## src/rtl/pc_redirect_unit_if.sv

```systemverilog
// Branch-resolution / fetch-redirect bundle between the ID stage, the hazard unit
// and the PC redirect unit.
interface pc_redirect_unit_if #(
  parameter int ADDR_W = 64,
  parameter int CNT_W  = 32
);
  logic              stall;
  logic              br_valid;
  logic              br_taken;
  logic [1:0]        br_kind;
  logic [ADDR_W-1:0] br_pc;
  logic [ADDR_W-1:0] br_imm;
  logic [ADDR_W-1:0] br_reg;
  logic [ADDR_W-1:0] pc_out;
  logic              if_valid;
  logic              flush_ifid;
  logic              link_we;
  logic [ADDR_W-1:0] link_data;
  logic              misalign;
  logic [CNT_W-1:0]  redirect_cnt;

  modport master (
    output stall, br_valid, br_taken, br_kind, br_pc, br_imm, br_reg,
    input  pc_out, if_valid, flush_ifid, link_we, link_data, misalign, redirect_cnt
  );

  modport slave (
    input  stall, br_valid, br_taken, br_kind, br_pc, br_imm, br_reg,
    output pc_out, if_valid, flush_ifid, link_we, link_data, misalign, redirect_cnt
  );
endinterface

```

## src/rtl/pc_redirect_unit.sv

```systemverilog
// Program counter owner: sequential fetch, taken-branch redirect with one-slot
// squash, BL link write, BR misalignment flag and a taken-redirect counter.
module pc_redirect_unit #(
  parameter int                ADDR_W   = 64,
  parameter logic [ADDR_W-1:0] RESET_PC = '0,
  parameter int                CNT_W    = 32
) (
  input logic               clk,
  input logic               reset_n,
  pc_redirect_unit_if.slave bus
);

  typedef enum logic [1:0] {
    ST_BOOT  = 2'd0,
    ST_RUN   = 2'd1,
    ST_FLUSH = 2'd2
  } state_e;

  localparam logic [1:0]        KIND_REL = 2'b00;
  localparam logic [1:0]        KIND_BL  = 2'b01;
  localparam logic [1:0]        KIND_BR  = 2'b10;
  localparam logic [1:0]        KIND_RSV = 2'b11;
  localparam logic [ADDR_W-1:0] PC_STEP  = {{(ADDR_W-3){1'b0}}, 3'b100};
  localparam logic [CNT_W-1:0]  CNT_ONE  = {{(CNT_W-1){1'b0}}, 1'b1};

  state_e            state_r;
  state_e            state_nxt_s;
  logic [ADDR_W-1:0] pc_r;
  logic [ADDR_W-1:0] pc_nxt_s;
  logic [CNT_W-1:0]  cnt_r;
  logic              misalign_r;
  logic              redirect_s;
  logic              is_bl_s;
  logic              br_unaligned_s;
  logic [ADDR_W-1:0] rel_target_s;
  logic [ADDR_W-1:0] reg_target_s;
  logic [ADDR_W-1:0] target_s;

  // Redirect qualification; && keeps an unknown br_taken from leaking when br_valid=0.
  always_comb begin
    redirect_s     = (state_r == ST_RUN) && bus.br_valid && bus.br_taken
                     && (bus.br_kind != KIND_RSV);
    is_bl_s        = redirect_s && (bus.br_kind == KIND_BL);
    br_unaligned_s = redirect_s && (bus.br_kind == KIND_BR)
                     && (bus.br_reg[1:0] != 2'b00);
  end

  // Branch target: word-scaled PC-relative offset, or register with low bits cleared.
  always_comb begin
    rel_target_s = bus.br_pc + {bus.br_imm[ADDR_W-3:0], 2'b00};
    reg_target_s = {bus.br_reg[ADDR_W-1:2], 2'b00};
    if (bus.br_kind == KIND_BR) begin
      target_s = reg_target_s;
    end else begin
      target_s = rel_target_s;
    end
  end

  // FSM state register.
  always_ff @(posedge clk or negedge reset_n) begin
    if (!reset_n) begin
      state_r <= ST_BOOT;
    end else begin
      state_r <= state_nxt_s;
    end
  end

  // FSM next state: a redirect beats stall; BOOT always advances.
  always_comb begin
    state_nxt_s = state_r;
    case (state_r)
      ST_BOOT: begin
        state_nxt_s = ST_RUN;
      end
      ST_RUN: begin
        if (redirect_s) begin
          state_nxt_s = ST_FLUSH;
        end else begin
          state_nxt_s = ST_RUN;
        end
      end
      ST_FLUSH: begin
        if (bus.stall) begin
          state_nxt_s = ST_FLUSH;
        end else begin
          state_nxt_s = ST_RUN;
        end
      end
      default: begin
        state_nxt_s = ST_BOOT;
      end
    endcase
  end

  // Next fetch address selection.
  always_comb begin
    pc_nxt_s = pc_r;
    if (redirect_s) begin
      pc_nxt_s = target_s;
    end else if (bus.stall) begin
      pc_nxt_s = pc_r;
    end else if (state_r == ST_BOOT) begin
      pc_nxt_s = pc_r;
    end else begin
      pc_nxt_s = pc_r + PC_STEP;
    end
  end

  // PC, redirect counter and sticky misalignment flag.
  always_ff @(posedge clk or negedge reset_n) begin
    if (!reset_n) begin
      pc_r       <= RESET_PC;
      cnt_r      <= '0;
      misalign_r <= 1'b0;
    end else begin
      pc_r <= pc_nxt_s;
      if (redirect_s) begin
        cnt_r <= cnt_r + CNT_ONE;
      end else begin
        cnt_r <= cnt_r;
      end
      if (br_unaligned_s) begin
        misalign_r <= 1'b1;
      end else begin
        misalign_r <= misalign_r;
      end
    end
  end

  // FSM outputs; flush and link act in the resolving cycle.
  always_comb begin
    bus.pc_out       = pc_r;
    bus.redirect_cnt = cnt_r;
    bus.misalign     = misalign_r;
    bus.flush_ifid   = redirect_s;
    bus.link_we      = is_bl_s;
    bus.if_valid     = 1'b0;
    case (state_r)
      ST_RUN:   bus.if_valid = 1'b1;
      ST_FLUSH: bus.if_valid = 1'b1;
      default:  bus.if_valid = 1'b0;
    endcase
    if (is_bl_s) begin
      bus.link_data = bus.br_pc + PC_STEP;
    end else begin
      bus.link_data = '0;
    end
  end

endmodule
```

## src/flat_wrapper.sv

```systemverilog
// flat-port wrapper written by rule: the top's interface ports become plain ports
module pc_redirect_unit_flat 
#(
  parameter int                ADDR_W   = 64,
  parameter logic [ADDR_W-1:0] RESET_PC = '0,
  parameter int                CNT_W    = 32
)
  (clk, reset_n, bus_stall, bus_br_valid, bus_br_taken, bus_br_kind, bus_br_pc, bus_br_imm, bus_br_reg, bus_pc_out, bus_if_valid, bus_flush_ifid, bus_link_we, bus_link_data, bus_misalign, bus_redirect_cnt);
  pc_redirect_unit_if #(.ADDR_W(ADDR_W), .CNT_W(CNT_W)) bus_i ();
  input logic clk;
  input logic reset_n;
  input wire logic [$bits(bus_i.stall)-1:0] bus_stall;
  input wire logic [$bits(bus_i.br_valid)-1:0] bus_br_valid;
  input wire logic [$bits(bus_i.br_taken)-1:0] bus_br_taken;
  input wire logic [$bits(bus_i.br_kind)-1:0] bus_br_kind;
  input wire logic [$bits(bus_i.br_pc)-1:0] bus_br_pc;
  input wire logic [$bits(bus_i.br_imm)-1:0] bus_br_imm;
  input wire logic [$bits(bus_i.br_reg)-1:0] bus_br_reg;
  output wire logic [$bits(bus_i.pc_out)-1:0] bus_pc_out;
  output wire logic [$bits(bus_i.if_valid)-1:0] bus_if_valid;
  output wire logic [$bits(bus_i.flush_ifid)-1:0] bus_flush_ifid;
  output wire logic [$bits(bus_i.link_we)-1:0] bus_link_we;
  output wire logic [$bits(bus_i.link_data)-1:0] bus_link_data;
  output wire logic [$bits(bus_i.misalign)-1:0] bus_misalign;
  output wire logic [$bits(bus_i.redirect_cnt)-1:0] bus_redirect_cnt;
  assign bus_i.stall = bus_stall;
  assign bus_i.br_valid = bus_br_valid;
  assign bus_i.br_taken = bus_br_taken;
  assign bus_i.br_kind = bus_br_kind;
  assign bus_i.br_pc = bus_br_pc;
  assign bus_i.br_imm = bus_br_imm;
  assign bus_i.br_reg = bus_br_reg;
  assign bus_pc_out = bus_i.pc_out;
  assign bus_if_valid = bus_i.if_valid;
  assign bus_flush_ifid = bus_i.flush_ifid;
  assign bus_link_we = bus_i.link_we;
  assign bus_link_data = bus_i.link_data;
  assign bus_misalign = bus_i.misalign;
  assign bus_redirect_cnt = bus_i.redirect_cnt;
  pc_redirect_unit #(.ADDR_W(ADDR_W), .RESET_PC(RESET_PC), .CNT_W(CNT_W)) u_core (.clk(clk), .reset_n(reset_n), .bus(bus_i));
endmodule
```

## config.mk

```make
export PLATFORM = ihp-sg13g2
export DESIGN_NAME = pc_redirect_unit_flat
export DESIGN_NICKNAME = d
export VERILOG_FILES = /design/src/rtl/pc_redirect_unit_if.sv /design/src/rtl/pc_redirect_unit.sv /design/src/flat_wrapper.sv
export SDC_FILE = /design/constraint.sdc
export NUM_CORES = 1
export LEC_CHECK = 0
export BUFFER_PORTS_ARGS = -buffer_cell sg13g2_buf_2
export CAP_MARGIN = 20
export CORE_UTILIZATION = 56
export DETAILED_ROUTE_END_ITERATION = 8
export PLACE_DENSITY_LB_ADDON = 0.3
export SLEW_MARGIN = 30
export SYNTH_ARGS = -nofsm -noshare
export SYNTH_HDL_FRONTEND = slang
export SYNTH_SLANG_ARGS = --single-unit
```

## constraint.sdc

```tcl
create_clock -name clk -period 5.65 [get_ports clk]
set_input_delay 1.13 -clock clk [delete_from_list [all_inputs] [get_ports clk]]
set_output_delay 1.13 -clock clk [all_outputs]
set_load 0.05 [all_outputs]
```

## ihp-sg13g2_excerpts/config.mk

```make
# Excerpt of ihp-sg13g2/config.mk
# The design's config.mk overrides what is set with ?=.
export DONT_USE_CELLS += \
sg13g2_lgcp_1 \
sg13g2_sighold \
sg13g2_slgcp_1 \
sg13g2_dfrbp_2
export MIN_ROUTING_LAYER    ?= Metal2
export MAX_ROUTING_LAYER    ?= Metal5
```

## ihp-sg13g2_excerpts/tech.lef

```lef
# Excerpt of ihp-sg13g2/lef/sg13g2_tech.lef
LAYER Metal1
  TYPE ROUTING ;
  DIRECTION HORIZONTAL ;
  PITCH 0.42 ;
  WIDTH 0.16 ;
END Metal1
LAYER Metal2
  TYPE ROUTING ;
  DIRECTION VERTICAL ;
  PITCH 0.48 ;
  WIDTH 0.20 ;
END Metal2
LAYER Metal3
  TYPE ROUTING ;
  DIRECTION HORIZONTAL ;
  PITCH 0.42 ;
  WIDTH 0.20 ;
END Metal3
LAYER Metal4
  TYPE ROUTING ;
  DIRECTION VERTICAL ;
  PITCH 0.48 ;
  WIDTH 0.20 ;
END Metal4
LAYER Metal5
  TYPE ROUTING ;
  DIRECTION HORIZONTAL ;
  PITCH 0.42 ;
  WIDTH 0.20 ;
END Metal5
# Excerpt of ihp-sg13g2/lef/sg13g2_stdcell.lef
SITE CoreSite
  CLASS CORE ;
  SIZE 0.48 BY 3.78 ;
END CoreSite
```

## ihp-sg13g2_excerpts/setRC.tcl

```tcl
# Excerpt of ihp-sg13g2/setRC.tcl
# Resistance in kohm and capacitance in pF, per um of wire. Final timing uses extracted values instead.
set_layer_rc -layer Metal2 -resistance 2.53519E-03 -capacitance 1.69121E-04
set_layer_rc -layer Metal3 -resistance 1.54329E-03 -capacitance 1.82832E-04
set_layer_rc -layer Metal4 -resistance 6.31424E-04 -capacitance 1.66454E-04
set_layer_rc -layer Metal5 -resistance 6.84051E-04 -capacitance 8.57431E-05
set_wire_rc -signal -resistance 2.07259E-03 -capacitance 1.73072E-04
set_wire_rc -clock -resistance 2.48603E-03 -capacitance 1.44812E-04
```

## ihp-sg13g2_excerpts/cells.lib

```liberty
/* Parts of the Liberty data used for synthesis and timing (excerpt, values as in the source).
   Cells: for some kinds of gate, the type with the most total area after synthesis (run 1). It also
   covers part of the worst setup path after synthesis (run 1). Some of that path's arcs have their
   delay table, with only the index points near the path's slews and loads. Of an arc's conditions,
   only those that set its delay on the path are kept. Other cells, attributes and tables are
   omitted. */
/* ihp-sg13g2/lib/sg13g2_stdcell_typ_1p20V_25C.lib */
library (sg13g2_stdcell_typ_1p20V_25C) {
  delay_model : table_lookup;
  capacitive_load_unit (1,pf);
  leakage_power_unit : "1pW";
  time_unit : "1ns";
  voltage_unit : "1V";
  nom_temperature : 25;
  nom_voltage : 1.2;
  operating_conditions (sg13g2_stdcell_typ_1p20V_25C) {
    process : 1;
    temperature : 25;
    voltage : 1.2;
  }
  lu_table_template (TIMING_DELAY_7x7ds1) {
    variable_1 : input_net_transition;
    variable_2 : total_output_net_capacitance;
  }
  cell (sg13g2_and4_1) {
    area : 14.5152;
    pin (X) {
      direction : "output";
      function : "(A*B*C*D)";
      timing () {
        related_pin : "D";
        timing_sense : positive_unate;
        timing_type : combinational;
        cell_rise (TIMING_DELAY_7x7ds1) {
          index_1 ("0.0186, 0.0966");
          index_2 ("0.001, 0.0234");
          values ( \
            "0.139669, 0.222515", \
            "0.167619, 0.250848" \
          );
        }
      }
    }
    pin (A) {
      direction : "input";
      capacitance : 0.00236977;
    }
    pin (B) {
      direction : "input";
      capacitance : 0.00249579;
    }
    pin (C) {
      direction : "input";
      capacitance : 0.00249119;
    }
    pin (D) {
      direction : "input";
      capacitance : 0.00249915;
    }
  }
  cell (sg13g2_buf_4) {
    area : 14.5152;
    pin (X) {
      direction : "output";
      function : "A";
      timing () {
        related_pin : "A";
        timing_sense : positive_unate;
        timing_type : combinational;
        cell_rise (TIMING_DELAY_7x7ds1) {
          index_1 ("0.0186, 0.0966");
          index_2 ("0.001, 0.0936, 0.156");
          values ( \
            "0.0708627, 0.146472, 0.190494", \
            "0.112562, 0.189354, 0.233147" \
          );
        }
      }
    }
    pin (A) {
      direction : "input";
      capacitance : 0.00370215;
    }
  }
  cell (sg13g2_dfrbpq_1) {
    area : 48.9888;
    cell_leakage_power : 510.516;
    pin (Q) {
      direction : "output";
      function : "IQ";
    }
    pin (CLK) {
      direction : "input";
      capacitance : 0.00276968;
    }
    pin (D) {
      direction : "input";
      capacitance : 0.00141962;
    }
    pin (RESET_B) {
      direction : "input";
      capacitance : 0.00508666;
    }
    ff (IQ,IQN) {
      clear : "RESET_B'";
      clocked_on : "CLK";
      next_state : "D";
    }
  }
  cell (sg13g2_nand4_1) {
    area : 10.8864;
    pin (Y) {
      direction : "output";
      function : "!(A*B*C*D)";
      timing () {
        related_pin : "D";
        timing_sense : negative_unate;
        timing_type : combinational;
        cell_fall (TIMING_DELAY_7x7ds1) {
          index_1 ("0.0186, 0.0966");
          index_2 ("0.001, 0.0234, 0.039");
          values ( \
            "0.0829563, 0.26089, 0.383439", \
            "0.108794, 0.289985, 0.412895" \
          );
        }
      }
    }
    pin (A) {
      direction : "input";
      capacitance : 0.00287103;
    }
    pin (B) {
      direction : "input";
      capacitance : 0.00301034;
    }
    pin (C) {
      direction : "input";
      capacitance : 0.00302907;
    }
    pin (D) {
      direction : "input";
      capacitance : 0.00299934;
    }
  }
  cell (sg13g2_nor2_1) {
    area : 7.2576;
    pin (Y) {
      direction : "output";
      function : "!(A+B)";
      timing () {
        related_pin : "B";
        timing_sense : negative_unate;
        timing_type : combinational;
        cell_rise (TIMING_DELAY_7x7ds1) {
          index_1 ("0.0186, 0.0966");
          index_2 ("0.039, 0.0648");
          values ( \
            "0.257977, 0.406183", \
            "0.293381, 0.442158" \
          );
        }
      }
    }
    pin (A) {
      direction : "input";
      capacitance : 0.00304068;
    }
    pin (B) {
      direction : "input";
      capacitance : 0.00291906;
    }
  }
  cell (sg13g2_o21ai_1) {
    area : 9.072;
    cell_leakage_power : 126.64;
    pin (Y) {
      direction : "output";
      function : "!((A1+A2)*B1)";
    }
    pin (A1) {
      direction : "input";
      capacitance : 0.00337155;
    }
    pin (A2) {
      direction : "input";
      capacitance : 0.0033406;
    }
    pin (B1) {
      direction : "input";
      capacitance : 0.00320963;
    }
  }
  cell (sg13g2_xnor2_1) {
    area : 14.5152;
    cell_leakage_power : 194.767;
    pin (Y) {
      direction : "output";
      function : "!(A^B)";
    }
    pin (A) {
      direction : "input";
      capacitance : 0.00562179;
    }
    pin (B) {
      direction : "input";
      capacitance : 0.00508831;
    }
  }
  cell (sg13g2_xor2_1) {
    area : 14.5152;
    pin (X) {
      direction : "output";
      function : "(A^B)";
      timing () {
        related_pin : "B";
        timing_sense : positive_unate;
        timing_type : combinational;
        when : "!A";
        cell_fall (TIMING_DELAY_7x7ds1) {
          index_1 ("0.0186, 0.0966, 0.174");
          index_2 ("0.001, 0.0234");
          values ( \
            "0.0809645, 0.141876", \
            "0.112178, 0.174534", \
            "0.133433, 0.197358" \
          );
        }
      }
    }
    pin (A) {
      direction : "input";
      capacitance : 0.00574527;
    }
    pin (B) {
      direction : "input";
      capacitance : 0.00513561;
    }
  }
}
```

# Word-level counts from Yosys, hierarchy flattened
# Index checks and enable logic that the tools add are counted.
# W data, S select, Z words.
# totals
regBits	99
word_cells	34
# classes
add_sub_neg	4
n_eq_ne	7
n_mux	9
n_reduce_logical	10
# ops
cell	count
$mux W64	5
$add A64 B3 Y64 const B	2
$add A64 B64 Y64	1
$add A32 B1 Y32 const B	1
$logic_and A1 B1 Y1	6
$pmux W2 S3	1
$eq A2 B1 Y1 const B	2
$eq A2 B2 Y1 const B	2
$mux W2	2
$ne A2 B2 Y1 const B	2
$logic_not A2 Y1	1
$ne A2 B1 Y1 const B	1
$reduce_and A2 Y1	1
$reduce_bool A2 Y1	1
$reduce_or A2 Y1	1
$mux W1	1

# Depth between registers and ports, before layout
# Gate-level depths: netlist (run 1).
# logic_depth
depth_word	6
ltp_mapped	27
ltp_nobuf	18

# Worst setup path after synthesis (run 1)
# Ideal clock, no wire load.
# synth_path
path_type	input port to output port
startpoint	input port bus_br_pc[4]
endpoint	output port bus_link_data[62]
t_arrival_ps	4312
setup_slack_ps	208
stages	27
path_buffers	10
path_cell_list	buf_8 > and4_1 > buf_8 > and3_2 > buf_4 > and4_1 > buf_8 > nand4_1 > buf_4 > nor3_2 > and2_2 > buf_8 > and4_1 > buf_8 > and4_1 > and2_1 > buf_8 > nand3_1 > buf_4 > nor3_2 > nand3_1 > nor2_2 > and3_2 > buf_8 > nand3_1 > xor2_1 > nor2_1
# synth_between
elab_chain_cells	2
# synth_rtl
item	line_no	source
start: declaration	flat_wrapper.sv:16	input wire logic [$bits(bus_i.br_pc)-1:0] bus_br_pc;
$add A64 B3 Y64	pc_redirect_unit.sv:144	bus.link_data = bus.br_pc + PC_STEP;
$mux W64	pc_redirect_unit.sv:143	if (is_bl_s) begin
end: declaration	flat_wrapper.sv:23	output wire logic [$bits(bus_i.link_data)-1:0] bus_link_data;
# No other way between the ends.

# Worst setup path after layout (run 1)
# layout_path
startpoint	input port bus_br_pc[4]
endpoint	output port bus_link_data[63]
# The elaborated chain is that of the path after synthesis.

# Cells and area after synthesis (run 1), for the excerpt's cell types
# synth_cell_usage
cell	count	area_um2
dfrbpq_1	99	4849.9
xnor2_1	126	1828.9
o21ai_1	187	1696.5
xor2_1	90	1306.4
nor2_1	179	1299.1
nand4_1	24	261.3
and4_1	16	232.2
buf_4	11	159.7
other types (28)	964	8752.6
all cells	1696	20386.5

# Cell delays on the worst setup path before layout (run 1)
# Ideal clock, no wire load.
# synth_launch
path_type	input port to output port
input_arrival_ns	1.1300
# synth_path_arcs
cell	pins	edge_in_out	input_transition_ns	load_pF	arc_delay_ns	t_out_ns
buf_8	A to X	rise to rise	0.0000	0.0291	0.0578	1.1878
and4_1	C to X	rise to rise	0.0271	0.0087	0.1674	1.3552
buf_8	A to X	rise to rise	0.0606	0.0108	0.0801	1.4353
and3_2	C to X	rise to rise	0.0211	0.0039	0.1315	1.5668
buf_4	A to X	rise to rise	0.0357	0.0133	0.0901	1.6569
and4_1	D to X	rise to rise	0.0315	0.0087	0.1728	1.8298
buf_8	A to X	rise to rise	0.0608	0.0144	0.0816	1.9114
nand4_1	D to Y	rise to fall	0.0228	0.0036	0.1046	2.0160
buf_4	A to X	fall to fall	0.0818	0.0225	0.1078	2.1238
nor3_2	A to Y	fall to rise	0.0339	0.0077	0.1048	2.2286
and2_2	B to X	rise to rise	0.0971	0.0087	0.1334	2.3620
buf_8	A to X	rise to rise	0.0381	0.0139	0.0704	2.4324
(+3 left out)	n/a	n/a	n/a	n/a	n/a	n/a
and2_1	B to X	rise to rise	0.0571	0.0087	0.1100	2.9589
buf_8	A to X	rise to rise	0.0498	0.0113	0.0750	3.0339
nand3_1	C to Y	rise to fall	0.0208	0.0036	0.0733	3.1072
buf_4	A to X	fall to fall	0.0586	0.0133	0.0902	3.1974
nor3_2	C to Y	fall to rise	0.0267	0.0144	0.1096	3.3071
nand3_1	C to Y	rise to fall	0.1271	0.0105	0.1510	3.4580
nor2_2	B to Y	fall to rise	0.1153	0.0108	0.0917	3.5498
and3_2	C to X	rise to rise	0.0774	0.0087	0.1627	3.7124
buf_8	A to X	rise to rise	0.0450	0.0144	0.0740	3.7864
nand3_1	C to Y	rise to fall	0.0221	0.0050	0.0828	3.8692
xor2_1	B to X	fall to fall	0.0736	0.0028	0.1081	3.9773
nor2_1	B to Y	fall to rise	0.0477	0.0500	0.3345	4.3118
# synth_capture
t_arrival_ns	4.3118
required_ns	4.5200
setup_slack_ns	0.2082

==> impl_table.tex, run 1 <==
\begin{tabular}{lr}
\hline
Metric & Value \\
\hline
\multicolumn{2}{l}{\textbf{Status}} \\
Run status & finished with violations \\
Failing checks & fanout limit \\
\multicolumn{2}{l}{\textbf{Timing}} \\
Final Cycle Share & between 90 and 100\% \\
Peak Freq & 185 MHz \\
Final hold violation count & 0 \\
Shortest clock period the worst path allows after layout & between 5 and 6 ns \\
Pin slew with the least headroom to its limit & 0.470 ns \\
Post-route worst hold slack & 0.285 ns \\
Worst slew margin relative to its limit & about four fifths \\
Final setup fails & 0 \\
Pins over their fanout limit & 1 \\
Worst Clk Skew & 0.0120 ns \\
Number of pins exceeding their max-slew limit in the final report & 0 \\
\multicolumn{2}{l}{\textbf{Pwr}} \\
Maximum vdd ir drop & 3840 µV \\
P per Cell Area & between 100 and 150 nW/µm² \\
Leakage power figure & between 900 and 1000 nW \\
\multicolumn{2}{l}{\textbf{Route}} \\
Via-per-instance ratio & 6.24 \\
Count of unresolved DRC violations after routing & 0 \\
Wirelength per Cell & about 27 µm \\
Detailed router's first-iteration violation count & between 700 and 800 \\
Number of vias after detailed routing & between 10k and 15k \\
Metal2 Routed Length & approximately 27000 µm \\
Sum of Metal4 wire segment lengths after detailed routing & 2470 µm \\
Number of search-and-repair iterations in the first detailed-routing pass & 5 \\
Detailed-route wire length & 52900 µm \\
Post-route ant nets & 0 \\
Length of routed Metal3 wiring & around 24000 µm \\
\multicolumn{2}{l}{\textbf{Die}} \\
Overall die area & approximately 51000 µm² \\
Number of well taps & 0 \\
Starting density of the core & a little under three fifths \\
Boundary pin count & 363 \\
FP Rows & 50 \\
Placeable core region & $\sim$36000 µm² \\
Die height & between 200 and 250 µm \\
Width of the die & about 230 µm \\
\multicolumn{2}{l}{\textbf{Critical path}} \\
Nature of the critical path startpoint & input port \\
Data arrival at the endpoint of the critical path & around 4.3 ns \\
Maximum fanout along the worst path & 8 \\
Worst Path Required & $\sim$4.5 ns \\
Endpoint class of the critical path & output port \\
Critical Setup Path Class & input port to output port \\
Slowest cell on the critical path & and4\_1 \\
Cell-by-cell listing of the critical path & buf\_2 > and4\_1 > and3\_2 > and4\_2 > nand4\_1 > buf\_2 > nor3\_2 > and2\_2 > and4\_1 > and4\_1 > and2\_1 > nand3\_1 > nor3\_2 > nand3\_1 > nor2\_2 > and3\_2 > nand4\_1 > xor2\_1 > nor2\_2 > buf\_4 \\
Critical Path Max Stage Delay & around 0.25 ns \\
Cell seen most often among critical-path stages & and4\_1 \\
Bufs and invs on worst path & 3 \\
Gate family responsible for the most delay along the worst path & simple AND/OR/NAND/NOR gates \\
\multicolumn{2}{l}{\textbf{Yosys}} \\
Sequential fraction of the synthesis area & 23.8\% \\
Yosys warns & 1 \\
Combined area of all synthesized cells & 20400 µm² \\
Cells after synthesis & around 1.7k \\
Flip-flop and latch count after synthesis & 99 \\
Netlist cell types & 36 \\
Mapped Avg Cell Area & $\sim$12 µm² \\
Syn Nets & about 1.9k \\
\multicolumn{2}{l}{\textbf{CTS}} \\
Number of sinks on the clock net & between 90 and 100 \\
Clock transition at the register clock pins on the worst setup and hold paths after CTS & around 0.030 ns \\
Clk root buf & buf\_8 \\
Clock tree from TritonCTS & done \\
Cts bufs inserted & 17 \\
Number of H-tree branching levels & 4 \\
Clock buffer depth & 2 \\
Clock network latency to the later pin of the worst-skew pair & about 0.30 ns \\
\multicolumn{2}{l}{\textbf{Global routing}} \\
Global-route total usage across every layer & 13.3\% \\
Largest net degree at the start of global routing & 17 \\
Global-route wire length before repair & 80400 µm \\
Total grt overflow & 0 \\
Vias in the first global route & between 10k and 15k \\
Number of antenna violations at the first check in global routing & 0 \\
\multicolumn{2}{l}{\textbf{Finish}} \\
Share of the core filled with cells in the final layout & between 60\% and 70\% \\
Fill count & between 1.5k and 2k \\
Number of diodes & 0 \\
Number of nets in the finished design & between 2k and 2.5k \\
Area Overhead vs Synth & 13.1\% \\
Share of post-route cells with drive strength above 1 & about a fifth \\
\multicolumn{2}{l}{\textbf{Placement}} \\
PortBufs & 360 \\
Hpwl dp & 44400 µm \\
Final RePlAce weighted congestion & between 0.5 and 0.6 \\
\multicolumn{2}{l}{\textbf{Run}} \\
Count of maximum capacitance violations & 0 \\
\multicolumn{2}{l}{\textbf{Worst hold path}} \\
Worst hold path type & flop to flop \\
\hline
\end{tabular}
==> layer usage <==
metal	GRT usage, %	up-vias	part of all wire (%)
Metal5	0	-	0.021
Metal4	0.129	2	4.7
Metal3	21.2	392	45
Metal2	33.1	5512	50
Metal1	-	6216	-
==> final timing paths <==
check	start	end	slack (ns)	cells after the start
min reg2reg	u_core.bus.redirect_cnt[23]	u_core.bus.redirect_cnt[23]	0.28	1
min in group asynchronous	reset_n	u_core.bus.redirect_cnt[23]	1.10	1
min	u_core.bus.redirect_cnt[23]	u_core.bus.redirect_cnt[23]	0.28	1
max reg2reg	u_core.state_r[0]	u_core.bus.redirect_cnt[28]	2.16	19
max	bus_br_pc[4]	bus_link_data[63]	0.24	20
max in group asynchronous	reset_n	u_core.bus.pc_out[39]	3.80	4
==> cells by family (layout without fill, tap and decap cells) <==
family | count (synthesis) | count (layout) | synth area share [%]
xor gates and xnor gates | 216 | 216 | 15.4
muxes | 4 | 4 | 0.356
buffers and inverters | 322 | 570 | 12.6
AOI/OAI and AO/OA | 415 | 415 | 20.9
DFF | 99 | 99 | 23.8
and+or+nand+nor | 640 | 640 | 26.9
==> registers in the layout, summed over array words and instances (netlist names) <==
| register | cells |
|---|---|
| u_core.bus.pc_out | 64 |
| u_core.bus.redirect_cnt | 32 |
| u_core.state_r | 2 |
| u_core.bus.misalign | 1 |
==> synth_stat cells (all sizes together) <==
cell type / instances / area, µm²
nand2: 154 / 1120
or2: 29 / 263
nor2b: 17 / 158
a221oi: 55 / 798
o21ai: 187 / 1700
and2: 44 / 401
a21oi: 92 / 835
mux2: 4 / 72.6
nand4: 24 / 261
nor2: 184 / 1350
nand3: 60 / 544
a22oi: 50 / 542
nor3: 49 / 459
buf: 236 / 2100
dfrbpq: 99 / 4850
and4: 16 / 232
nor4: 15 / 174
a21o: 31 / 394
or3: 4 / 50.8
xnor2: 126 / 1830
nand3b: 2 / 25.4
nand2b: 24 / 218
or4: 2 / 29.0
inv: 86 / 474
xor2: 90 / 1310
and3: 16 / 203
==> power by group <==
group	internal (mW)	switching [mW]	total, mW
Combinational	0.362	0.779	1.14
Clock	0.431	0.216	0.647
Sequential	1.22	0.161	1.38
==> final cells by class <==
type                            instances  area (µm²)  share of cell area [%]
Sequential cell                        99        4850                    21.0
Timing Repair Buffer                  454        3960                    17.1
Clock inverter                         13        70.8                   0.307
Clock buffer                           17         749                    3.25
Multi-Input combinational cell       1275       13000                    56.2
Inverter                               86         474                    2.05
==> per-stage QoR <==
| stage | setup TNS [ns] | setup WS (ns) | instances | power [mW] | instance area [µm²] |
|---|---|---|---|---|---|
| floorplan | 0 | 0.208 | 1696 | 2.16 | 20400 |
| global placement | 0 | 0.140 | 1909 | 2.50 | 22200 |
| detailed placement | 0 | 0.0552 | 1909 | 2.52 | 22200 |
| CTS | 0 | 0.0386 | 1939 | 3.17 | 23000 |
| global route | -0.0478 | -0.0346 | 1944 | 3.31 | 23100 |
| finish | 0 | 0.240 | 1944 | 3.17 | 23100 |
==> layout by cell type, fill, tap and decap left out, types with 2 or more instances in the layout <==
cell type  Yosys  final
a221oi_1      55     55
nand3b_1       2      2
buf_2         43    360
a22oi_1       50     50
xnor2_1      126    126
nor4_1        14     14
and3_2         2      2
nand3_1       60     60
nand2b_1      24     24
inv_1         85     98
buf_1        168     93
and2_1        43     43
a21oi_1       92     92
and3_1        14     14
nand4_1       24     24
nor2_2         5      5
or4_1          2      2
nor2b_1       16     16
nor3_2         2      2
buf_16         0     16
xor2_1        90     90
or3_1          4      4
mux2_1         4      4
and4_1        16     15
nand2_1      154    154
or2_1         29     29
dfrbpq_1      99     99
nor3_1        47     47
nor2_1       179    179
a21o_1        31     31
o21ai_1      187    187
==> what timing repair did <==
item | CTS | global route
setup buffers | 0 | 5
endpoints found under the hold margin | 0 | 0
hold buffers | 0 | 0
endpoints found under the setup margin | 0 | 3
resized for setup | 0 | 3
No activity file was read; power rests on OpenSTA's default activity.
==> run 2, diff against run 1 <==
--- a/config.mk
+++ b/config.mk
@@ -7,6 +7,7 @@
 export LEC_CHECK = 0
 export BUFFER_PORTS_ARGS = -buffer_cell sg13g2_buf_2
 export CAP_MARGIN = 20
+export CORE_ASPECT_RATIO = 1.1
 export CORE_UTILIZATION = 56
 export DETAILED_ROUTE_END_ITERATION = 8
 export PLACE_DENSITY_LB_ADDON = 0.3
==> run 2 against run 1 <==
Compared with the run above: the flow still finishes with violations (fanout limit); wire length is 0.34% lower; via count is 0.16% higher; die area hardly changed; design area is 0.13% higher; hold slack worse by 0.00079 ns; maximum frequency is 0.10% lower; clock power is 1% higher; clock skew is 0.0023 ns higher; global-route usage hardly changed; setup slack worse by 0.0056 ns; critical path type unchanged; critical endpoint unchanged.
==> impl_table.tex, run 2 (same netlist as run 1, synthesis figures left out) <==
\begin{tabular}{lr}
\hline
Metric & Value \\
\hline
\multicolumn{2}{l}{\textbf{Pwr}} \\
P per Cell Area & 137 nW/µm² (about the same) \\
Leakage power figure & 896 nW (-2.6\%) \\
Sequential group share of total power & 43.4\% (about the same) \\
Internal power contribution & 2.01 mW (about the same) \\
Switching part of the total & 36.6\% (+0.11 points) \\
Switching power total & 1.16 mW (+0.49\%) \\
Maximum vdd ir drop & 2600 µV (-32\%) \\
Portion of total power attributed to the clock network & 20.6\% (+0.2 points) \\
Portion of total power attributed to combinational logic & 35.9\% (about the same) \\
\multicolumn{2}{l}{\textbf{Global routing}} \\
Number of antenna violations at the first check in global routing & 0 (unchanged) \\
Global-route total usage across every layer & 13.3\% (about the same) \\
Vias in the first global route & 11.9k (-0.076\%) \\
Largest net degree at the start of global routing & 17 (unchanged) \\
Global-route wire length before repair & 80400 µm (about the same) \\
Total grt overflow & 0 (unchanged) \\
\multicolumn{2}{l}{\textbf{Critical path}} \\
Endpoint of the worst register-to-register path & u\_core.bus.pc\_out[63] \\
Critical Path Max Stage Delay & 0.24 ns (about the same) \\
FF-to-FF path depth & 16 (-3) \\
Nature of the critical path startpoint & input port \\
Endpoint class of the critical path & output port \\
Critical R2R Launch & u\_core.bus.pc\_out[2] \\
Worst Path Required & 4.52 ns (about the same) \\
Data arrival at the endpoint of the critical path & 4.29 ns (about the same) \\
Critical Setup Path Class & input port to output port \\
R2r setup slk & 2.36 ns (+0.20 ns) \\
Cell seen most often among critical-path stages & and4\_1 \\
Maximum fanout along the worst path & 8 (unchanged) \\
Cell-by-cell listing of the critical path & buf\_2 > and4\_1 > and3\_2 > and4\_1 > nand4\_1 > buf\_4 > nor3\_2 > and2\_2 > and4\_2 > and4\_1 > and2\_1 > nand3\_1 > nor3\_2 > nand3\_1 > nor2\_2 > and3\_2 > nand4\_1 > xor2\_1 > nor2\_2 > buf\_2 \\
Slowest cell on the critical path & and4\_2 \\
\multicolumn{2}{l}{\textbf{Worst hold path}} \\
Min-Delay Endpoint & u\_core.bus.redirect\_cnt[31] \\
Start point of the worst min-delay path & u\_core.bus.redirect\_cnt[31] \\
Worst hold path type & flop to flop \\
Number of cells traversed by the worst hold path & 1 (unchanged) \\
\multicolumn{2}{l}{\textbf{Route}} \\
Post-route ant nets & 0 (unchanged) \\
Number of vias after detailed routing & 12.1k (+0.16\%) \\
Via-per-instance ratio & 6.23 (about the same) \\
Detailed-route wire length & 52800 µm (-0.34\%) \\
Detailed router's first-iteration violation count & 807 (+7.3\%) \\
Number of search-and-repair iterations in the first detailed-routing pass & 4 (-1) \\
Wirelength per Cell & 27.1 µm (-0.55\%) \\
Count of unresolved DRC violations after routing & 0 (unchanged) \\
\multicolumn{2}{l}{\textbf{Finish}} \\
Commonest non-fill, non-tap cells in the layout & buf\_2, o21ai\_1, nor2\_1, nand2\_1, xnor2\_1 \\
Final instance count without filler cells & 1948 (+0.21\%) \\
Area Overhead vs Synth & 13.3\% \\
Design area & 23100 µm² (+0.13\%) \\
Fill count & 1998 (+0.91\%) \\
Most common library cell in the layout ignoring fill and taps & buf\_2 \\
Max FFs per register & 64 (unchanged) \\
Share of post-route cells with drive strength above 1 & 20.1\% (-0.041 points) \\
Number of diodes & 0 (unchanged) \\
Number of nets in the finished design & 2136 (+0.19\%) \\
\multicolumn{2}{l}{\textbf{Placement}} \\
PortBufs & 360 (unchanged) \\
Dpl cells & 1912 (+0.16\%) \\
Hpwl dp & 44000 µm (-0.83\%) \\
Placed cell areas & 22200 µm² (about the same) \\
Final RePlAce weighted congestion & 0.611 (+3.2\%) \\
\multicolumn{2}{l}{\textbf{CTS}} \\
Clock tree from TritonCTS & done \\
Clk root buf & buf\_8 \\
Cts bufs inserted & 17 (unchanged) \\
Clock buffer depth & 2 (unchanged) \\
Number of sinks on the clock net & 99 (unchanged) \\
Number of H-tree branching levels & 4 (unchanged) \\
Clock network latency to the later pin of the worst-skew pair & 0.30 ns (about the same) \\
Clock transition at the register clock pins on the worst setup and hold paths after CTS & 0.03 ns (about the same) \\
\multicolumn{2}{l}{\textbf{Die}} \\
Number of well taps & 0 (unchanged) \\
Starting density of the core & 57.2\% (+0.42 points) \\
Placeable core region & 35700 µm² (-0.73\%) \\
Boundary pin count & 363 (unchanged) \\
Overall die area & 51000 µm² (about the same) \\
Width of the die & 217 µm (-3.9\%) \\
FP Rows & 52 (+4.0\%) \\
Die height & 235 µm (+4.1\%) \\
\multicolumn{2}{l}{\textbf{Timing}} \\
Pins over their fanout limit & 1 (unchanged) \\
Final setup fails & 0 (unchanged) \\
Shortest clock period the worst path allows after layout & 5.42 ns (+0.00563 ns) \\
Worst Clk Skew & 0.0144 ns (+0.00234 ns) \\
Final total negative setup slack & 0 ns (unchanged) \\
Final hold violation count & 0 (unchanged) \\
Peak Freq & 185 MHz (-0.10\%) \\
Worst slew margin relative to its limit & 80.6\% (-0.69 points) \\
Number of pins exceeding their max-slew limit in the final report & 0 (unchanged) \\
Pin slew with the least headroom to its limit & 0.487 ns (+0.0173 ns) \\
Final Cycle Share & 95.9\% (+0.10 points) \\
\multicolumn{2}{l}{\textbf{Run}} \\
Count of maximum capacitance violations & 0 (unchanged) \\
\multicolumn{2}{l}{\textbf{Status}} \\
Run status & finished with violations \\
Failing checks & fanout limit \\
\hline
\end{tabular}
run 2: cell types whose count changed in the layout (fill, tap and decap cells not counted), sizes merged:
cell  before  now
buf      471  475
run 2: layer usage:
layer | GRT usage, % | wire length, µm | up-vias
Metal5 | 0 | 0 | -
Metal4 | 0.394 | 2580 | 0
Metal3 | 21.2 | 24100 | 360
Metal2 | 33.0 | 26100 | 5564
Metal1 | - | - | 6218
run 2: power by group through the flow:
stage | registers (mW) | logic [mW] | clock network, mW
detailed placement | 1.38 | 1.13 | 0
global route | 1.40 | 1.22 | 0.682
finish | 1.38 | 1.14 | 0.655
global placement | 1.37 | 1.12 | 0
floorplan | 1.64 | 0.525 | 0
CTS | 1.38 | 1.14 | 0.659
run 2: worst max path at each step:
stage,startpoint,endpoint,slack (ns),cells after the start
floorplan,bus_br_pc[4],bus_link_data[62],0.21,27
global route,bus_br_pc[4],bus_link_data[63],-0.01,20
global placement,bus_br_pc[4],bus_link_data[63],0.14,20
detailed placement,bus_br_pc[4],bus_link_data[63],0.02,20
CTS,bus_br_pc[4],bus_link_data[63],0.009,20
finish,bus_br_pc[4],bus_link_data[63],0.23,20
run 2: critical path, delay by kind of cell:
family | cells | cell delay [ns]
XOR/XNOR | 1 | 0.14
buffers and inverters | 3 | 0.39
AND/OR/NAND/NOR | 16 | 2.63
run 2: layout make-up:
| type | instances | area, µm² | share of cell area, % |
|---|---|---|---|
| Clock buffer | 17 | 749 | 3.24 |
| Sequential cell | 99 | 4850 | 21.0 |
| Clock inverter | 13 | 70.8 | 0.306 |
| Multi-Input combinational cell | 1275 | 13000 | 56.1 |
| Timing Repair Buffer | 458 | 3980 | 17.3 |
| Inverter | 86 | 474 | 2.05 |
run 2: repair_timing:
| action | CTS | global route |
|---|---|---|
| setup buffers | 0 | 6 |
| hold buffers | 0 | 0 |
| gates resized for setup | 0 | 3 |
| endpoints found under the hold margin | 0 | 0 |
| setup endpoints to repair | 0 | 4 |
run 2: per-stage QoR:
stage	hold WS (ns)	utilization, %	power [mW]	setup slack (ns)
CTS	0.288	64.6	3.17	0.00880
finish	0.284	64.8	3.17	0.234
detailed placement	0.279	62.3	2.52	0.0204
global route	0.293	64.8	3.31	-0.00984
global placement	0.271	62.3	2.50	0.144
floorplan	0.335	-	2.16	0.208
==> run 3, diff against run 2 <==
--- a/config.mk
+++ b/config.mk
@@ -8,7 +8,7 @@
 export BUFFER_PORTS_ARGS = -buffer_cell sg13g2_buf_2
 export CAP_MARGIN = 20
 export CORE_ASPECT_RATIO = 1.1
-export CORE_UTILIZATION = 56
+export CORE_UTILIZATION = 51
 export DETAILED_ROUTE_END_ITERATION = 8
 export PLACE_DENSITY_LB_ADDON = 0.3
 export SLEW_MARGIN = 30
==> constraint.sdc (replaced) <==
create_clock -name clk -period 4.5 [get_ports clk]
set_input_delay 0.9 -clock clk [delete_from_list [all_inputs] [get_ports clk]]
set_output_delay 0.9 -clock clk [all_outputs]
set_load 0.05 [all_outputs]
==> run 3 against run 2 <==
Compared with the run above: the run still ends with fanout limit unresolved; via count grew 0.15%; critical path depth stayed put; count of clock-buffer cells in the layout did not move; clock power rose by 25%; hold slack improved by 0.0079 ns; combinational power up 26%; sequential power rose by 26%; first-iteration DRC count shrank 15%; design area increased by 1.3%; total power rose by 26%; core utilization decreased by 5.6 points; largest cell class unchanged.
==> impl_table.tex, run 3 (same netlist as run 1, synthesis figures left out) <==
\begin{tabular}{lr}
\hline
Metric & Value \\
\hline
\multicolumn{2}{l}{\textbf{Route}} \\
Number of search-and-repair iterations in the first detailed-routing pass & 5 (+1) \\
Length of routed Metal3 wiring & 24700 µm (+2.4\%) \\
Metal2 Routed Length & 27400 µm (+4.9\%) \\
Post-route ant nets & 0 (unchanged) \\
Wirelength per Cell & 27.4 µm (+1.2\%) \\
Sum of Metal4 wire segment lengths after detailed routing & 2010 µm (-22\%) \\
Count of unresolved DRC violations after routing & 0 (unchanged) \\
Detailed-route wire length & 54100 µm (+2.5\%) \\
Via-per-instance ratio & 6.17 (-1.1\%) \\
Number of vias after detailed routing & 12.2k (+0.15\%) \\
Detailed router's first-iteration violation count & 682 (-15\%) \\
\multicolumn{2}{l}{\textbf{Die}} \\
Width of the die & 226 µm (+4.0\%) \\
Boundary pin count & 363 (unchanged) \\
Overall die area & 55200 µm² (+8.3\%) \\
FP Rows & 55 (+5.8\%) \\
Die height & 245 µm (+4.1\%) \\
Starting density of the core & 51.6\% (-5.6 points) \\
Number of well taps & 0 (unchanged) \\
Placeable core region & 39500 µm² (+11\%) \\
\multicolumn{2}{l}{\textbf{CTS}} \\
Cts bufs inserted & 17 (unchanged) \\
Post-CTS Hold Buffers & 0 (unchanged) \\
Number of H-tree branching levels & 4 (unchanged) \\
Clock network latency to the later pin of the worst-skew pair & 0.30 ns (about the same) \\
Clock transition at the register clock pins on the worst setup and hold paths after CTS & 0.03 ns (about the same) \\
Number of sinks on the clock net & 99 (unchanged) \\
Clock tree from TritonCTS & done \\
Clk root buf & buf\_8 \\
Clock buffer depth & 2 (unchanged) \\
\multicolumn{2}{l}{\textbf{Pwr}} \\
Switching power total & 1.46 mW (+26\%) \\
P per Cell Area & 171 nW/µm² (+24\%) \\
Internal power contribution & 2.53 mW (+26\%) \\
Switching part of the total & 36.6\% (about the same) \\
Post-route total power & 3.99 mW (+26\%) \\
Sequential group share of total power & 43.5\% (about the same) \\
Portion of total power attributed to combinational logic & 36.0\% (about the same) \\
Maximum vdd ir drop & 4470 µV (+72\%) \\
Leakage power figure & 1130 nW (+26\%) \\
Portion of total power attributed to the clock network & 20.5\% (about the same) \\
\multicolumn{2}{l}{\textbf{Global routing}} \\
Vias in the first global route & 11.9k (+0.39\%) \\
Global routing Metal4 resource utilization & 0.422\% (+0.028 points) \\
Metal3 track demand over resource in global routing & 20.3\% (-0.93 points) \\
GR peak layer & Metal2 \\
Largest net degree at the start of global routing & 17 (unchanged) \\
Total grt overflow & 0 (unchanged) \\
Global-route wire length before repair & 81400 µm (+1.3\%) \\
Global-route total usage across every layer & 12.6\% (-0.71 points) \\
Global-route Metal2 utilization & 30.9\% (-2.1 points) \\
Number of antenna violations at the first check in global routing & 0 (unchanged) \\
\multicolumn{2}{l}{\textbf{Finish}} \\
Commonest non-fill, non-tap cells in the layout & buf\_2, o21ai\_1, nor2\_1, nand2\_1, xnor2\_1 \\
Fill count & 2271 (+14\%) \\
Design area & 23400 µm² (+1.3\%) \\
Number of nets in the finished design & 2160 (+1.1\%) \\
Max FFs per register & 64 (unchanged) \\
Area Overhead vs Synth & 14.7\% \\
Most common library cell in the layout ignoring fill and taps & buf\_2 \\
Share of post-route cells with drive strength above 1 & 20.1\% (-0.042 points) \\
Number of diodes & 0 (unchanged) \\
\multicolumn{2}{l}{\textbf{Placement}} \\
PortBufs & 360 (unchanged) \\
Hpwl dp & 45500 µm (+3.4\%) \\
Placed cell areas & 22400 µm² (+1.0\%) \\
Final RePlAce weighted congestion & 0.569 (-6.9\%) \\
\multicolumn{2}{l}{\textbf{Status}} \\
Failing checks & fanout limit \\
Run status & finished with violations \\
\multicolumn{2}{l}{\textbf{Critical path}} \\
Cell-by-cell listing of the critical path & buf\_16 > and4\_1 > and3\_2 > and4\_1 > nand4\_1 > buf\_4 > nor3\_2 > and2\_2 > and4\_1 > and4\_1 > and2\_1 > nand3\_1 > nor3\_2 > nand3\_1 > nor2\_2 > and3\_2 > nand4\_1 > xor2\_1 > nor2\_2 > buf\_8 \\
Maximum fanout along the worst path & 4 (-4) \\
Endpoint class of the critical path & output port \\
Critical Setup Path Class & input port to output port \\
Cell seen most often among critical-path stages & and4\_1 \\
Critical Path Max Stage Delay & 0.17 ns (-0.07 ns) \\
Slowest cell on the critical path & and4\_1 \\
Gate family responsible for the most delay along the worst path & simple AND/OR/NAND/NOR gates \\
Worst Path Required & 3.60 ns (-0.92 ns) \\
Data arrival at the endpoint of the critical path & 3.42 ns (-0.87 ns) \\
Nature of the critical path startpoint & input port \\
Bufs and invs on worst path & 3 (unchanged) \\
\multicolumn{2}{l}{\textbf{Timing}} \\
Peak Freq & 232 MHz \\
Post-route worst hold slack & 0.292 ns (+0.00794 ns) \\
RSZ-0062 raised after global routing & yes \\
Shortest clock period the worst path allows after layout & 4.32 ns \\
Number of pins exceeding their max-slew limit in the final report & 0 (unchanged) \\
Worst slew margin relative to its limit & 78.5\% (-2.1 points) \\
Final setup fails & 0 (unchanged) \\
Final Cycle Share & approximately 96\% \\
Pin slew with the least headroom to its limit & 0.540 ns (+0.0527 ns) \\
Final hold violation count & 0 (unchanged) \\
Pins over their fanout limit & 1 (unchanged) \\
Worst Clk Skew & 0.00338 ns (-0.0110 ns) \\
\multicolumn{2}{l}{\textbf{Worst hold path}} \\
Worst hold path type & flop to flop \\
\multicolumn{2}{l}{\textbf{Run}} \\
Count of maximum capacitance violations & 0 (unchanged) \\
\hline
\end{tabular}
-- run 3: changes by cell type in the layout (fill, tap and decap cells not counted), sizes merged --
cell | before | now
buf | 475 | 499
-- run 3: power groups by stage --
stage,sequential (mW),clock [mW],combinational [mW]
after floorplan,2.06,0,0.661
after global placement,1.73,0,1.42
after detailed placement,1.74,0,1.43
after CTS,1.73,0.828,1.43
after global routing,1.76,0.864,1.54
final,1.74,0.819,1.44
-- run 3: through the flow --
stage          util (%)  setup TNS, ns  setup slack (ns)  std cells
6_report           59.2              0             0.185       1972
5_1_grt            59.2         -0.185           -0.0920       1972
4_1_cts            58.9              0            0.0335       1970
3_5_place_dp       56.8              0            0.0447       1940
3_3_place_gp       56.8              0            0.0393       1940
2_1_floorplan         -         -0.583            -0.217       1696
-- run 3: worst paths after layout --
check	from	end	slack [ns]	cells past startpoint
worst max-delay path	bus_br_pc[4]	bus_link_data[63]	0.18	20
worst min-delay path	u_core.bus.redirect_cnt[12]	u_core.bus.redirect_cnt[12]	0.29	1
worst max register to register	u_core.bus.pc_out[2]	u_core.bus.pc_out[63]	1.24	16
worst min register to register	u_core.bus.redirect_cnt[12]	u_core.bus.redirect_cnt[12]	0.29	1
max in group asynchronous	reset_n	u_core.bus.pc_out[52]	2.76	5
min in group asynchronous	reset_n	u_core.bus.pc_out[2]	0.84	1
-- run 3: cell type report --
type / count / area [µm²] / area share (%)
clock buffer: 17 / 749 / 3.20
clock inverter: 13 / 70.8 / 0.302
inverter: 86 / 474 / 2.02
multi-input combinational: 1275 / 13000 / 55.5
sequential: 99 / 4850 / 20.7
timing repair buffer: 482 / 4270 / 18.3
-- run 3: metal layers --
layer | vias to the layer above | share of wire, %
Metal1 | 6275 | -
Metal2 | 5532 | 51
Metal3 | 351 | 46
Metal4 | 2 | 3.7
Metal5 | - | 0.031
-- run 3: timing repair --
action | 4_1_cts | 5_1_grt
setup endpoints to repair | 0 | 5
gates resized for setup | 0 | 10
setup buffers | 0 | 2
-- run 3: worst register-to-register path, stage by stage (launching register included) --
cell and delay (ns):
dfrbpq_1 0.26, and3_1 0.17, nand4_1 0.27, or2_1 0.26, nor4_1 0.19, and2_1 0.20, and2_1 0.16, nand3_1 0.28
nor3_1 0.21, and4_1 0.23, and2_1 0.15, and3_1 0.16, and2_1 0.14, nand3_1 0.11, xnor2_1 0.11, a221oi_1 0.14
a22oi_1 0.08
